`src/rtl/fp_div_pkg.sv`:
```
// Shared types and sizing helpers for the sequential mantissa divider.
// Latency: n/a (declarations only).
// Backpressure: n/a.
package fp_div_pkg;

    typedef enum logic [1:0] {
        IDLE = 2'd0,
        RUN  = 2'd1,
        DONE = 2'd2
    } state_t;

    // Quotient width: two integer/guard bits plus mant_w fraction bits.
    function automatic int qw(input int mant_w);
        return mant_w + 2;
    endfunction

    // Counter width able to hold 0..qw(mant_w).
    function automatic int cnt_w(input int mant_w);
        return $clog2(qw(mant_w) + 1);
    endfunction

    // Count width for the default single-precision mantissa.
    localparam int CNT_W = cnt_w(24);

endpackage

```
`src/rtl/seq_mant_div_step.sv`:
```
// One radix-2 restoring division step: shift in a bit, subtract divisor if it fits.
// Latency: purely combinational.
// Backpressure: none, evaluated every cycle by the owning FSM.
module div_step #(
    parameter int MANT_W = 24
) (
    input  logic [MANT_W:0]   rem_in,
    input  logic              next_bit,
    input  logic [MANT_W-1:0] divisor,
    output logic [MANT_W:0]   rem_out,
    output logic              q_bit
);

    logic [MANT_W:0] shifted;
    logic [MANT_W:0] diff;

    // The bit shifted out of the top is always zero while rem < divisor; it is
    // still folded into the compare so the step stays correct modulo 2^(MANT_W+1).
    assign shifted = {rem_in[MANT_W-1:0], next_bit};
    assign diff    = shifted - {1'b0, divisor};
    assign q_bit   = rem_in[MANT_W] | (shifted >= {1'b0, divisor});
    assign rem_out = q_bit ? diff : shifted;

endmodule

```
`src/rtl/seq_mant_div.sv`:
```
// Iterative restoring mantissa divider, one quotient bit per clock, with sticky and divide-by-zero flags.
// Latency: qw(MANT_W) edges from acceptance to out_valid (1 edge for a zero divisor).
// Backpressure: result held in DONE until out_ready; in_ready low for the whole operation.
module seq_mant_div
    import fp_div_pkg::*;
#(
    parameter int MANT_W = 24
) (
    input  logic                    clk,
    input  logic                    rst_n,
    input  logic                    in_valid,
    output logic                    in_ready,
    input  logic [MANT_W-1:0]       dividend,
    input  logic [MANT_W-1:0]       divisor,
    input  logic                    flush,
    output logic                    out_valid,
    input  logic                    out_ready,
    output logic [qw(MANT_W)-1:0]   quot,
    output logic                    sticky,
    output logic                    dbz
);

    localparam int QW = qw(MANT_W);
    localparam int CW = cnt_w(MANT_W);

    state_t            state;
    logic [MANT_W-1:0] dvsr_q;
    logic              dvd_lsb_q;
    logic [MANT_W:0]   rem_q;
    logic [CW-1:0]     cnt_q;

    logic [MANT_W:0]   rem_nxt;
    logic              q_bit;
    logic              nbit;

    // The leading MANT_W-1 quotient bits are zero for a normalised divisor, so
    // the remainder is preloaded with dividend[MANT_W-1:1]; the QW steps then
    // consume dividend[0] followed by MANT_W+1 zeros.
    assign nbit = (cnt_q == '0) ? dvd_lsb_q : 1'b0;

    div_step #(
        .MANT_W (MANT_W)
    ) u_step (
        .rem_in   (rem_q),
        .next_bit (nbit),
        .divisor  (dvsr_q),
        .rem_out  (rem_nxt),
        .q_bit    (q_bit)
    );

    // Control FSM, operand/remainder/quotient registers and registered handshakes.
    always_ff @(posedge clk or negedge rst_n) begin
        if (!rst_n) begin
            state     <= IDLE;
            in_ready  <= 1'b1;
            out_valid <= 1'b0;
            quot      <= '0;
            sticky    <= 1'b0;
            dbz       <= 1'b0;
            cnt_q     <= '0;
            rem_q     <= '0;
            dvsr_q    <= '0;
            dvd_lsb_q <= 1'b0;
        end else if (flush) begin
            state     <= IDLE;
            in_ready  <= 1'b1;
            out_valid <= 1'b0;
        end else begin
            case (state)
                IDLE: begin
                    if (in_valid) begin
                        dvsr_q    <= divisor;
                        dvd_lsb_q <= dividend[0];
                        rem_q     <= {2'b00, dividend[MANT_W-1:1]};
                        cnt_q     <= '0;
                        in_ready  <= 1'b0;
                        sticky    <= 1'b0;
                        if (divisor == '0) begin
                            state     <= DONE;
                            out_valid <= 1'b1;
                            quot      <= '1;
                            dbz       <= 1'b1;
                        end else begin
                            state     <= RUN;
                            quot      <= '0;
                            dbz       <= 1'b0;
                        end
                    end
                end
                RUN: begin
                    rem_q <= rem_nxt;
                    quot  <= {quot[QW-2:0], q_bit};
                    cnt_q <= cnt_q + CW'(1);
                    if (cnt_q == CW'(QW - 1)) begin
                        state     <= DONE;
                        out_valid <= 1'b1;
                        sticky    <= |rem_nxt;
                    end
                end
                DONE: begin
                    if (out_ready) begin
                        state     <= IDLE;
                        out_valid <= 1'b0;
                        in_ready  <= 1'b1;
                    end
                end
                default: begin
                    state     <= IDLE;
                    in_ready  <= 1'b1;
                    out_valid <= 1'b0;
                end
            endcase
        end
    end

endmodule

```
`config.mk`:
```
export PLATFORM = asap7
export DESIGN_NAME = seq_mant_div
export DESIGN_NICKNAME = d
export VERILOG_FILES = /design/src/rtl/fp_div_pkg.sv /design/src/rtl/seq_mant_div_step.sv /design/src/rtl/seq_mant_div.sv
export SDC_FILE = /design/constraint.sdc
export NUM_CORES = 1
export LEC_CHECK = 0
export BUFFER_PORTS_ARGS = -buffer_cell BUFx2_ASAP7_75t_R
export CORE_ASPECT_RATIO = 0.9
export CORE_MARGIN = 1.5
export CORE_UTILIZATION = 60
export CORNER = BC
export CTS_CLUSTER_SIZE = 25
export DETAILED_ROUTE_END_ITERATION = 16
export PLACE_DENSITY = 0.83
export SLEW_MARGIN = 15
export SYNTH_ARGS = -nofsm -noshare
export SYNTH_HDL_FRONTEND = slang
export SYNTH_SLANG_ARGS = --single-unit
```
`constraint.sdc`:
```
# times in ps, capacitances in fF
create_clock -name clk -period 420 [get_ports clk]
set_input_delay 84 -clock clk [delete_from_list [all_inputs] [get_ports clk]]
set_output_delay 84 -clock clk [all_outputs]
set_load 2 [all_outputs]
```
==> flow_results.xml, run 1 <==
<?xml version="1.0" encoding="UTF-8"?>
<metrics>
  <group name="routing">
    <metric name="first_iter_violations" unit="">269</metric>
    <metric name="drt_drc_violations_left" unit="">0</metric>
    <metric name="final_antenna_net_count" unit="">0</metric>
    <metric name="drt-pass1-iter-count" unit="">4</metric>
    <metric name="drt-vias-per-instance" unit="">7.948</metric>
    <metric name="routed-wl-m4" unit="um">340</metric>
    <metric name="detail_route.wl_per_cell" unit="um">2.372</metric>
    <metric name="wl_m2" unit="um">728</metric>
    <metric name="via_count" unit="">7646</metric>
    <metric name="m3WireLength" unit="um">1141</metric>
    <metric name="finalWirelength" unit="um">2282</metric>
  </group>
  <group name="clocking">
    <metric name="cts_tree" unit="">built</metric>
    <metric name="cts_sinks" unit="">87</metric>
    <metric name="tritoncts.num_buffers" unit="">9</metric>
    <metric name="cts-htree-levels" unit="">3</metric>
    <metric name="cts_resized" unit="">0</metric>
    <metric name="clock_path_buffers" unit="">2</metric>
    <metric name="clkTransAtPathRegs" unit="ps">23</metric>
    <metric name="clk_latency" unit="ps">51</metric>
    <metric name="root_buffer" unit="">BUFx4_ASAP7_75t_R</metric>
    <metric name="cts_hold_repair.buffers" unit="">0</metric>
    <metric name="postCtsSetupRepairBufs" unit="">0</metric>
  </group>
  <group name="grt">
    <metric name="grt_overflow_total" unit="">0</metric>
    <metric name="via_count_of_the_first_global_routing_pass" unit="">6941</metric>
    <metric name="grtUsageTotal" unit="%">11.04</metric>
    <metric name="pin_count_of_the_biggest_net_entering_global_routing" unit="">48</metric>
    <metric name="grt_pass1_wl" unit="um">3530</metric>
  </group>
  <group name="logic_synthesis">
    <metric name="ys_ff_latch" unit="">87</metric>
    <metric name="avgSynthCellArea" unit="um2">0.1336</metric>
    <metric name="synthDistinctLibCells" unit="">41</metric>
    <metric name="dominantRegCellSynth" unit="">DFFASRHQNx1_ASAP7_75t_R</metric>
    <metric name="synth.yosys.seq_area_share" unit="%">34.39</metric>
    <metric name="postSynthCellCount" unit="">718</metric>
    <metric name="async_flop_share" unit="%">100.0</metric>
    <metric name="synth.yosys.warnings" unit="">1</metric>
    <metric name="syn_area" unit="um2">95.89</metric>
  </group>
  <group name="status">
    <metric name="status" unit="">finished clean</metric>
  </group>
  <group name="finish">
    <metric name="post-route-cell-area" unit="um2">108.1</metric>
    <metric name="fill_cells" unit="">800</metric>
    <metric name="fin_util" unit="%">70.12</metric>
    <metric name="commonest_cells_after_routing_fill_and_taps_aside" unit="">88 x INVx1_ASAP7_75t_R, 87 x DFFASRHQNx1_ASAP7_75t_R, 87 x TIEHIx1_ASAP7_75t_R, 82 x BUFx2_ASAP7_75t_R, 70 x AO21x1_ASAP7_75t_R</metric>
    <metric name="design.final.nets" unit="">925</metric>
    <metric name="area.growth.synth_to_final" unit="%">12.77</metric>
    <metric name="layout_commonest_cell" unit="">INVx1_ASAP7_75t_R</metric>
    <metric name="proportion_of_layout_cells_with_a_drive_suffix_above_1" unit="%">34.59</metric>
    <metric name="diodes" unit="">0</metric>
  </group>
  <group name="critical_path">
    <metric name="worst_setup_path_end_kind" unit="">flop</metric>
    <metric name="category_of_the_worst_setup_path_launch_point" unit="">flop</metric>
    <metric name="timing.rr.start" unit="">dvsr_q[11]</metric>
    <metric name="path_max_fanout" unit="">16</metric>
    <metric name="critPathArrivalTime" unit="ps">438</metric>
    <metric name="crit_path_start" unit="">dvsr_q[11]</metric>
    <metric name="reg2regPathDepth" unit="">12</metric>
    <metric name="timing.setup.critical_path_class" unit="">flop to flop</metric>
    <metric name="critical_path.reg2reg.endpoint" unit="">sticky</metric>
    <metric name="reg2reg_setup_slack" unit="ps">30</metric>
    <metric name="required" unit="ps">468</metric>
  </group>
  <group name="min_path">
    <metric name="hold_path_startpoint" unit="">quot[25]</metric>
    <metric name="hold_end" unit="">quot[25]</metric>
    <metric name="hold_class" unit="">flop to flop</metric>
    <metric name="min_delay_path_depth" unit="">1</metric>
  </group>
  <group name="sta">
    <metric name="final.period_utilization" unit="%">92.76</metric>
    <metric name="worst_clock_skew" unit="ps">4.014</metric>
    <metric name="unrepaired_setup_endpoints_after_global_routing" unit="">false</metric>
    <metric name="fmaxAchievable" unit="MHz">2567</metric>
    <metric name="timing.setup.tns" unit="ps">0</metric>
    <metric name="tightestPinTransition" unit="ps">171.6</metric>
    <metric name="post-route-worst-setup-slack" unit="ps">30.42</metric>
    <metric name="report.final.setup_viol" unit="">0</metric>
    <metric name="slew_violations" unit="">0</metric>
    <metric name="timing.max_slew.rel_slack" unit="%">46.37</metric>
    <metric name="finalHoldViolCount" unit="">0</metric>
    <metric name="min_period" unit="ps">389.6</metric>
  </group>
  <group name="power_and_ir_drop">
    <metric name="leakagePower" unit="nW">58.19</metric>
    <metric name="post-layout-total-power" unit="mW">3.044</metric>
    <metric name="powerDensity" unit="nW/um2">28140</metric>
    <metric name="ir_drop" unit="mV">7.972</metric>
  </group>
  <group name="die">
    <metric name="dieHeight" unit="um">14.99</metric>
    <metric name="horizontal_die_dimension" unit="um">16.33</metric>
    <metric name="io-pin-count" unit="">83</metric>
    <metric name="effective_utilization_at_floorplan" unit="%">62.18</metric>
    <metric name="core.rowCount" unit="">43</metric>
    <metric name="die_footprint" unit="um2">244.8</metric>
    <metric name="coreArea" unit="um2">154.2</metric>
  </group>
  <group name="placed_design">
    <metric name="port_buffers" unit="">82</metric>
    <metric name="dp_worst_setup_slack" unit="ps">40.10</metric>
    <metric name="placement.cell_area" unit="um2">106.2</metric>
    <metric name="finalWeightedCongestion" unit="">0.5993</metric>
    <metric name="dp_hpwl" unit="um">1746</metric>
  </group>
  <group name="flow_run">
    <metric name="timing.max_cap.violations" unit="">0</metric>
  </group>
</metrics>
## how the worst max path moves through the flow
stage | cells after the start | slack, ps | to
after floorplan | 14 | 56 | sticky
after global routing | 12 | 20 | sticky
after detailed placement | 12 | 40 | sticky
after CTS | 12 | 37 | sticky
final | 12 | 30 | sticky
after global placement | 12 | 44 | sticky
## Yosys cell counts (all sizes together), types with 12 or more instances
library cell	number	area share (%)
NAND2	47	4.3
OR4	12	1.3
OA211	36	4.4
INV	89	4.1
OR3	20	1.8
BUF	37	3.1
NOR2	17	1.6
AND4	12	1.3
OAI21	12	1.5
AND2	57	5.3
XNOR2	52	8.7
AO21	70	6.4
AO221	25	3.8
AOI21	19	2.3
AND3	33	3.0
OA21	20	2.1
DFFASRHQN	87	34
## layout make-up
cell class,instances,area (um2),area share (%)
sequential,87,32.98,30.50
tie,87,3.805,3.519
clock inverter,6,0.8311,0.7685
multi-input combinational,504,56.02,51.80
clock buffer,10,1.094,1.011
timing repair buffer,93,6.998,6.472
tap,86,2.508,2.319
inverter,89,3.907,3.613
## stage by stage
step / std cells / hold WS, ps
detailed placement: 946 / 40.00
global route: 962 / 41.18
CTS: 962 / 40.23
finish: 962 / 41.12
global placement: 946 / 39.35
floorplan: 804 / 38.04
## metal layers
metal	track usage (%)	vias up	share of wire [%]
M6	0	0	0
M1	-	2729	-
M3	22.95	685	50
M5	2.504	0	3.2
M7	0	-	0
M4	2.978	89	15
M2	25.21	4143	32
## cell families (layout without fill, tap and decap cells)
| kind of cell | count (synthesis) | count (layout) | synth area share [%] |
|---|---|---|---|
| buffers and inverters | 126 | 198 | 7.146 |
| adder cells (fa/ha/maj) | 10 | 10 | 1.444 |
| AND/OR/NAND/NOR | 220 | 220 | 21.10 |
| XOR/XNOR | 57 | 57 | 9.579 |
| AO/OA/AOI/OAI | 217 | 217 | 26.29 |
| flip-flops | 87 | 87 | 34.39 |
| other | 1 | 87 | 0.04561 |
## state kept, by name (all words and copies together), names as in the netlist
name / cells
cnt_q: 5
dbz: 1
dvd_lsb_q: 1
dvsr_q: 24
in_ready: 1
out_valid: 1
quot: 26
rem_q: 25
state: 2
sticky: 1
## where the power goes
part           switching, mW  internal, mW  leakage (nW)
clock                  0.126        0.0744          1.33
sequential             0.175         0.444          9.72
combinational           1.06          1.17          47.1
## worst max-delay path, stage by stage (launching register included)
cell and delay (ps):
DFFASRHQNx1_ASAP7_75t_R 60, XNOR2x2_ASAP7_75t_R 32, AND4x1_ASAP7_75t_R 32, NAND3x1_ASAP7_75t_R 12, AOI211x1_ASAP7_75t_R 18, OA211x2_ASAP7_75t_R 29, NOR3x1_ASAP7_75t_R 45, BUFx3_ASAP7_75t_R 34
OR3x1_ASAP7_75t_R 22, AO21x1_ASAP7_75t_R 14, OR5x1_ASAP7_75t_R 33, OR5x1_ASAP7_75t_R 33, OA21x2_ASAP7_75t_R 17
(Power assumes the default switching activity.)
==> run 2, diff against run 1 <==
Settings changed: RECOVER_POWER set to 50.
==> run 2 against run 1 <==
Against the previous run: clock skew is essentially flat; sequential share of layout area barely moved; power about the same; sequential power is essentially flat; via count is essentially flat.
==> flow_results.xml, run 2 (synthesized netlist as in run 1, its figures left out) <==
<?xml version="1.0" encoding="UTF-8"?>
<metrics>
  <group name="critical_path">
    <metric name="worst_path_dominant_cell_family" unit="">simple AND/OR/NAND/NOR gates</metric>
    <metric name="worst_path_most_repeated_cell" unit="">OR5x1_ASAP7_75t_R</metric>
    <metric name="crit_end" unit="">sticky</metric>
    <metric name="worst-path-stages" unit="">12</metric>
    <metric name="timing.rr.start" unit="">dvsr_q[11]</metric>
    <metric name="path_max_fanout" unit="">16</metric>
    <metric name="crit_slowest_cell" unit="">DFFASRHQNx1_ASAP7_75t_R</metric>
    <metric name="crit_path_start" unit="">dvsr_q[11]</metric>
    <metric name="category_of_the_worst_setup_path_launch_point" unit="">flop</metric>
    <metric name="reg2reg_setup_slack" unit="ps">30</metric>
    <metric name="cpPeakStageDelay" unit="ps">60</metric>
    <metric name="worst_setup_path_end_kind" unit="">flop</metric>
    <metric name="critPathArrivalTime" unit="ps">438</metric>
    <metric name="path_cells" unit="">XNOR2x2 &gt; AND4x1 &gt; NAND3x1 &gt; AOI211x1 &gt; OA211x2 &gt; NOR3x1 &gt; BUFx3 &gt; OR3x1 &gt; AO21x1 &gt; OR5x1 &gt; OR5x1 &gt; OA21x2</metric>
    <metric name="required" unit="ps">468</metric>
    <metric name="timing.setup.critical_path_class" unit="">flop to flop</metric>
    <metric name="reg2regPathDepth" unit="">12</metric>
    <metric name="critical_path.reg2reg.endpoint" unit="">sticky</metric>
    <metric name="timing.critical_path.buf_inv" unit="">1</metric>
  </group>
  <group name="clocking">
    <metric name="cts_hold_repair.buffers" unit="">0</metric>
    <metric name="postCtsSetupRepairBufs" unit="">0</metric>
    <metric name="cts_sinks" unit="">87</metric>
    <metric name="tritoncts.num_buffers" unit="">9</metric>
    <metric name="cts_resized" unit="">0</metric>
    <metric name="cts-htree-levels" unit="">3</metric>
    <metric name="clkTransAtPathRegs" unit="ps">23</metric>
    <metric name="clock_path_buffers" unit="">2</metric>
    <metric name="cts_tree" unit="">built</metric>
    <metric name="clk_latency" unit="ps">51</metric>
    <metric name="root_buffer" unit="">BUFx4_ASAP7_75t_R</metric>
  </group>
  <group name="status">
    <metric name="status" unit="">finished clean</metric>
  </group>
  <group name="finish">
    <metric name="commonest_cells_after_routing_fill_and_taps_aside" unit="">88 x INVx1_ASAP7_75t_R, 87 x DFFASRHQNx1_ASAP7_75t_R, 87 x TIEHIx1_ASAP7_75t_R, 84 x BUFx2_ASAP7_75t_R, 70 x AO21x1_ASAP7_75t_R</metric>
    <metric name="design.final.nets" unit="">925</metric>
    <metric name="layout_commonest_cell" unit="">INVx1_ASAP7_75t_R</metric>
    <metric name="largest_register_ff_count" unit="">26</metric>
    <metric name="diodes" unit="">0</metric>
    <metric name="proportion_of_layout_cells_with_a_drive_suffix_above_1" unit="%">34.59</metric>
    <metric name="reg_top3" unit="">quot x26, rem_q x25, dvsr_q x24</metric>
    <metric name="fin_util" unit="%">70.10</metric>
    <metric name="instances_no_fill" unit="">962</metric>
    <metric name="registers.top_by_ff_count" unit="">quot</metric>
    <metric name="area.growth.synth_to_final" unit="%">12.74</metric>
  </group>
  <group name="sta">
    <metric name="tightestPinTransition" unit="ps">164.8</metric>
    <metric name="worst_clock_skew" unit="ps">4.039</metric>
    <metric name="timing.setup.tns" unit="ps">0</metric>
    <metric name="unrepaired_setup_endpoints_after_global_routing" unit="">false</metric>
    <metric name="fmaxAchievable" unit="MHz">2567</metric>
    <metric name="finalHoldViolCount" unit="">0</metric>
    <metric name="slew_violations" unit="">0</metric>
    <metric name="final.period_utilization" unit="%">92.76</metric>
    <metric name="min_period" unit="ps">389.6</metric>
    <metric name="timing.max_slew.rel_slack" unit="%">48.49</metric>
    <metric name="post_route_hold_slack" unit="ps">41.12</metric>
    <metric name="report.final.setup_viol" unit="">0</metric>
  </group>
  <group name="power_and_ir_drop">
    <metric name="cell_internal_power_dissipation" unit="mW">1.684</metric>
    <metric name="leakagePower" unit="nW">58.15</metric>
    <metric name="comb_power_share" unit="%">73.1</metric>
    <metric name="post-layout-total-power" unit="mW">3.043</metric>
    <metric name="p_seq_share" unit="%">20.3</metric>
    <metric name="switching_share_of_total_power" unit="%">44.67</metric>
    <metric name="portion_of_total_power_attributed_to_the_clock_network" unit="%">6.6</metric>
    <metric name="powerDensity" unit="nW/um2">28150</metric>
    <metric name="ir_drop" unit="mV">7.972</metric>
    <metric name="p_sw" unit="mW">1.360</metric>
  </group>
  <group name="grt">
    <metric name="pin_count_of_the_biggest_net_entering_global_routing" unit="">48</metric>
    <metric name="grtUsageTotal" unit="%">11.04</metric>
    <metric name="grt_overflow_total" unit="">0</metric>
    <metric name="grt_pass1_wl" unit="um">3530</metric>
    <metric name="via_count_of_the_first_global_routing_pass" unit="">6941</metric>
  </group>
  <group name="flow_run">
    <metric name="timing.max_cap.violations" unit="">0</metric>
  </group>
  <group name="die">
    <metric name="coreArea" unit="um2">154.2</metric>
    <metric name="effective_utilization_at_floorplan" unit="%">62.18</metric>
    <metric name="die_footprint" unit="um2">244.8</metric>
    <metric name="io-pin-count" unit="">83</metric>
    <metric name="core.rowCount" unit="">43</metric>
    <metric name="horizontal_die_dimension" unit="um">16.33</metric>
    <metric name="dieHeight" unit="um">14.99</metric>
  </group>
  <group name="routing">
    <metric name="finalWirelength" unit="um">2282</metric>
    <metric name="drt_drc_violations_left" unit="">0</metric>
    <metric name="drt-vias-per-instance" unit="">7.946</metric>
    <metric name="first_iter_violations" unit="">269</metric>
    <metric name="via_count" unit="">7644</metric>
    <metric name="drt-pass1-iter-count" unit="">4</metric>
    <metric name="final_antenna_net_count" unit="">0</metric>
    <metric name="detail_route.wl_per_cell" unit="um">2.372</metric>
  </group>
  <group name="placed_design">
    <metric name="port_buffers" unit="">82</metric>
    <metric name="placedCellCount" unit="">946</metric>
    <metric name="dp_hpwl" unit="um">1746</metric>
    <metric name="finalWeightedCongestion" unit="">0.5993</metric>
  </group>
  <group name="min_path">
    <metric name="hold_class" unit="">flop to flop</metric>
  </group>
</metrics>
==> run 2: cell types whose count changed in the layout (fill, tap and decap cells not counted) <==
cell / delta
BUFx2_ASAP7_75t_R: +2
BUFx3_ASAP7_75t_R: -2
==> run 2: power by group through the flow <==
stage | Combinational (mW) | Sequential (mW) | Clock (mW)
floorplan | 2.02 | 0.573 | 0
global placement | 2.17 | 0.620 | 0
detailed placement | 2.19 | 0.625 | 0
CTS | 2.20 | 0.616 | 0.200
global route | 2.29 | 0.627 | 0.208
finish | 2.22 | 0.618 | 0.200
==> run 2: per-layer routing <==
layer  vias up  global-route usage (%)  wire (um)  part of all wire, %
M1        2729                       -          -                    -
M2        4136                   25.21        726                   32
M3         690                   22.95       1141                   50
M4          89                   2.978        342                   15
M5           0                   2.504         72                  3.2
M6           0                       0          0                    0
M7           -                       0          0                    0
==> run 2: worst min-delay path by stage <==
stage | endpoint | slack, ps | from | depth (start not counted)
floorplan | quot[25] | 38 | quot[25] | 1
global placement | quot[5] | 39 | quot[5] | 1
detailed placement | quot[5] | 40 | quot[5] | 1
CTS | quot[5] | 40 | quot[5] | 1
global route | quot[5] | 41 | quot[5] | 1
finish | quot[25] | 41 | quot[25] | 1
==> run 2: through the flow <==
step,setup WS (ps),area (um2)
global placement,43.55,106.2
CTS,36.84,108.1
finish,30.42,108.1
floorplan,55.60,99.65
global route,19.76,108.1
detailed placement,40.10,106.2
==> run 2: area by class of cell <==
type | count | area [um2]
Multi-Input combinational cell | 504 | 56.02
Fill cell | 800 | 46.12
Sequential cell | 87 | 32.98
Timing Repair Buffer | 93 | 6.969
Inverter | 89 | 3.907
Tie cell | 87 | 3.805
Tap cell | 86 | 2.508
Clock buffer | 10 | 1.094
Clock inverter | 6 | 0.8311
==> run 2: worst register-to-register path, stage by stage, from the launching register on <==
cell and delay (ps):
DFFASRHQNx1_ASAP7_75t_R 60, XNOR2x2_ASAP7_75t_R 33, AND4x1_ASAP7_75t_R 32, NAND3x1_ASAP7_75t_R 13
AOI211x1_ASAP7_75t_R 18, OA211x2_ASAP7_75t_R 29, NOR3x1_ASAP7_75t_R 45, BUFx3_ASAP7_75t_R 37
OR3x1_ASAP7_75t_R 23, AO21x1_ASAP7_75t_R 14, OR5x1_ASAP7_75t_R 33, OR5x1_ASAP7_75t_R 33
OA21x2_ASAP7_75t_R 17
==> run 3, diff against run 2 <==
Settings changed: MAX_ROUTING_LAYER set to M5, SETUP_SLACK_MARGIN set to 5.0.
==> run 3 against run 2 <==
Against the previous run: sequential power about the same; power decreased by 0.67%; cell area decreased by 0.36%; hold slack worse by 0.14 ps; register-to-register slack got worse by 3 ps; die area is the same; maximum frequency fell by 0.89%; sequential share of layout area up 0.11 points; routed wire length fell by 0.13%; core utilization fell by 0.26 points; flip-flop and latch count unchanged; largest cell class unchanged.
==> flow_results.xml, run 3 (synthesized netlist as in run 1, its figures left out) <==
<?xml version="1.0" encoding="UTF-8"?>
<metrics>
  <group name="status">
    <metric name="status" unit="">finished clean</metric>
  </group>
  <group name="grt">
    <metric name="grtUsageTotal" unit="%">14.36</metric>
    <metric name="via_count_of_the_first_global_routing_pass" unit="">6894</metric>
    <metric name="grt_pass1_wl" unit="um">3498</metric>
    <metric name="pin_count_of_the_biggest_net_entering_global_routing" unit="">48</metric>
    <metric name="grt_overflow_total" unit="">0</metric>
  </group>
  <group name="clocking">
    <metric name="clk_latency" unit="ps">50</metric>
    <metric name="postCtsSetupRepairBufs" unit="">0</metric>
    <metric name="tritoncts.num_buffers" unit="">9</metric>
    <metric name="cts-htree-levels" unit="">3</metric>
    <metric name="clock_path_buffers" unit="">2</metric>
    <metric name="root_buffer" unit="">BUFx4_ASAP7_75t_R</metric>
    <metric name="cts_tree" unit="">built</metric>
    <metric name="clkTransAtPathRegs" unit="ps">23</metric>
    <metric name="cts_resized" unit="">0</metric>
    <metric name="cts_sinks" unit="">87</metric>
    <metric name="cts_hold_repair.buffers" unit="">0</metric>
  </group>
  <group name="power_and_ir_drop">
    <metric name="powerDensity" unit="nW/um2">28060</metric>
    <metric name="post-layout-total-power" unit="mW">3.023</metric>
    <metric name="leakagePower" unit="nW">57.96</metric>
    <metric name="ir_drop" unit="mV">8.661</metric>
  </group>
  <group name="critical_path">
    <metric name="category_of_the_worst_setup_path_launch_point" unit="">flop</metric>
    <metric name="worst_path_dominant_cell_family" unit="">simple AND/OR/NAND/NOR gates</metric>
    <metric name="cpPeakStageDelay" unit="ps">62</metric>
    <metric name="path_cells" unit="">INVx1 &gt; OA211x2 &gt; AO21x1 &gt; OR4x1 &gt; AND4x1 &gt; NOR3x1 &gt; BUFx3 &gt; OR3x1 &gt; AO21x1 &gt; OR5x1 &gt; OR5x1 &gt; OA21x2</metric>
    <metric name="worst_setup_path_end_kind" unit="">flop</metric>
    <metric name="reg2reg_setup_slack" unit="ps">27</metric>
    <metric name="timing.setup.critical_path_class" unit="">flop to flop</metric>
    <metric name="required" unit="ps">466</metric>
    <metric name="crit_slowest_cell" unit="">DFFASRHQNx1_ASAP7_75t_R</metric>
    <metric name="critPathArrivalTime" unit="ps">440</metric>
    <metric name="timing.critical_path.buf_inv" unit="">2</metric>
    <metric name="timing.rr.start" unit="">rem_q[11]</metric>
    <metric name="path_max_fanout" unit="">16</metric>
    <metric name="crit_path_start" unit="">rem_q[11]</metric>
  </group>
  <group name="sta">
    <metric name="min_period" unit="ps">393.1</metric>
    <metric name="timing.setup.tns" unit="ps">0</metric>
    <metric name="report.final.setup_viol" unit="">0</metric>
    <metric name="final.period_utilization" unit="%">93.59</metric>
    <metric name="fmaxAchievable" unit="MHz">2544</metric>
    <metric name="unrepaired_setup_endpoints_after_global_routing" unit="">false</metric>
    <metric name="slew_violations" unit="">0</metric>
    <metric name="finalHoldViolCount" unit="">0</metric>
    <metric name="tightestPinTransition" unit="ps">167.9</metric>
    <metric name="timing.max_slew.rel_slack" unit="%">47.52</metric>
    <metric name="worst_clock_skew" unit="ps">3.868</metric>
  </group>
  <group name="finish">
    <metric name="diodes" unit="">0</metric>
    <metric name="layout_commonest_cell" unit="">INVx1_ASAP7_75t_R</metric>
    <metric name="reg_top3" unit="">quot x26, rem_q x25, dvsr_q x24</metric>
    <metric name="commonest_cells_after_routing_fill_and_taps_aside" unit="">88 x INVx1_ASAP7_75t_R, 87 x DFFASRHQNx1_ASAP7_75t_R, 87 x TIEHIx1_ASAP7_75t_R, 85 x BUFx2_ASAP7_75t_R, 70 x AO21x1_ASAP7_75t_R</metric>
    <metric name="regArea" unit="um2">32.98</metric>
    <metric name="area.growth.synth_to_final" unit="%">12.33</metric>
    <metric name="design.final.nets" unit="">925</metric>
    <metric name="multi_input_combinational_cell_area" unit="um2">56.02</metric>
    <metric name="registers.top_by_ff_count" unit="">quot</metric>
    <metric name="proportion_of_layout_cells_with_a_drive_suffix_above_1" unit="%">34.59</metric>
    <metric name="fill_cells" unit="">797</metric>
    <metric name="largest_register_ff_count" unit="">26</metric>
    <metric name="post-route-cell-area" unit="um2">107.7</metric>
  </group>
  <group name="routing">
    <metric name="drt_drc_violations_left" unit="">0</metric>
    <metric name="drt-vias-per-instance" unit="">7.897</metric>
    <metric name="first_iter_violations" unit="">293</metric>
    <metric name="detail_route.wl_per_cell" unit="um">2.369</metric>
    <metric name="via_count" unit="">7597</metric>
    <metric name="final_antenna_net_count" unit="">0</metric>
    <metric name="drt-pass1-iter-count" unit="">4</metric>
    <metric name="finalWirelength" unit="um">2279</metric>
  </group>
  <group name="placed_design">
    <metric name="port_buffers" unit="">82</metric>
    <metric name="placement.cell_area" unit="um2">106.2</metric>
    <metric name="finalWeightedCongestion" unit="">0.6903</metric>
    <metric name="dp_hpwl" unit="um">1735</metric>
  </group>
  <group name="min_path">
    <metric name="hold_path_startpoint" unit="">quot[5]</metric>
    <metric name="hold_class" unit="">flop to flop</metric>
  </group>
  <group name="die">
    <metric name="dieHeight" unit="um">14.99</metric>
    <metric name="coreArea" unit="um2">154.2</metric>
    <metric name="core.rowCount" unit="">43</metric>
    <metric name="horizontal_die_dimension" unit="um">16.33</metric>
    <metric name="io-pin-count" unit="">83</metric>
    <metric name="effective_utilization_at_floorplan" unit="%">62.18</metric>
    <metric name="die_footprint" unit="um2">244.8</metric>
  </group>
  <group name="flow_run">
    <metric name="timing.max_cap.violations" unit="">0</metric>
  </group>
</metrics>
[run 3: cell count changes in the layout (fill, tap and decap cells not counted), sizes merged]
cell | previous run | this run
INV | 94 | 95
CKINVDC | 1 | 0
[run 3: layer usage]
layer | GRT usage [%] | wire (um)
M2 | 25.57 | 763
M3 | 22.62 | 1133
M4 | 2.479 | 299
M5 | 2.965 | 82
M6 | - | 0
M7 | - | 0
[run 3: final timing paths]
path	end	depth (start not counted)
setup / recovery	sticky	12
hold / removal	quot[5]	1
setup reg to reg	sticky	12
hold reg to reg	quot[5]	1
max in group asynchronous	quot[9]	2
min in group asynchronous	dvsr_q[4]	1
[run 3: per-stage QoR]
step           worst slack (ps)  std cells  hold WS, ps  utilization (%)
4_1_cts                   35.38        962        40.50            69.86
3_5_place_dp              40.48        946        40.46            68.87
6_report                  26.92        962        40.98            69.84
5_1_grt                   20.61        962        41.44            69.84
2_1_floorplan             55.60        804        38.04                -
3_3_place_gp              43.48        946        39.36            68.87
[run 3: cell type report]
type / count / area share (%)
Multi-Input combinational cell: 504 / 52.00
Clock inverter: 6 / 0.5008
Clock buffer: 10 / 0.9204
Tap cell: 86 / 2.328
Sequential cell: 87 / 30.62
Tie cell: 87 / 3.533
Inverter: 89 / 3.628
Timing Repair Buffer: 93 / 6.470
[run 3: power by group]
group	switching, mW	total [mW]	internal (mW)
Sequential	0.175	0.618	0.444
Combinational	1.05	2.22	1.17
Clock	0.120	0.185	0.0644
[run 3: worst register-to-register path, stage by stage, from the launching register on]
cell and delay (ps):
DFFASRHQNx1_ASAP7_75t_R 62, INVx1_ASAP7_75t_R 28, OA211x2_ASAP7_75t_R 29, AO21x1_ASAP7_75t_R 18, OR4x1_ASAP7_75t_R 18, AND4x1_ASAP7_75t_R 30, NOR3x1_ASAP7_75t_R 45, BUFx3_ASAP7_75t_R 39
OR3x1_ASAP7_75t_R 23, AO21x1_ASAP7_75t_R 15, OR5x1_ASAP7_75t_R 33, OR5x1_ASAP7_75t_R 33, OA21x2_ASAP7_75t_R 18
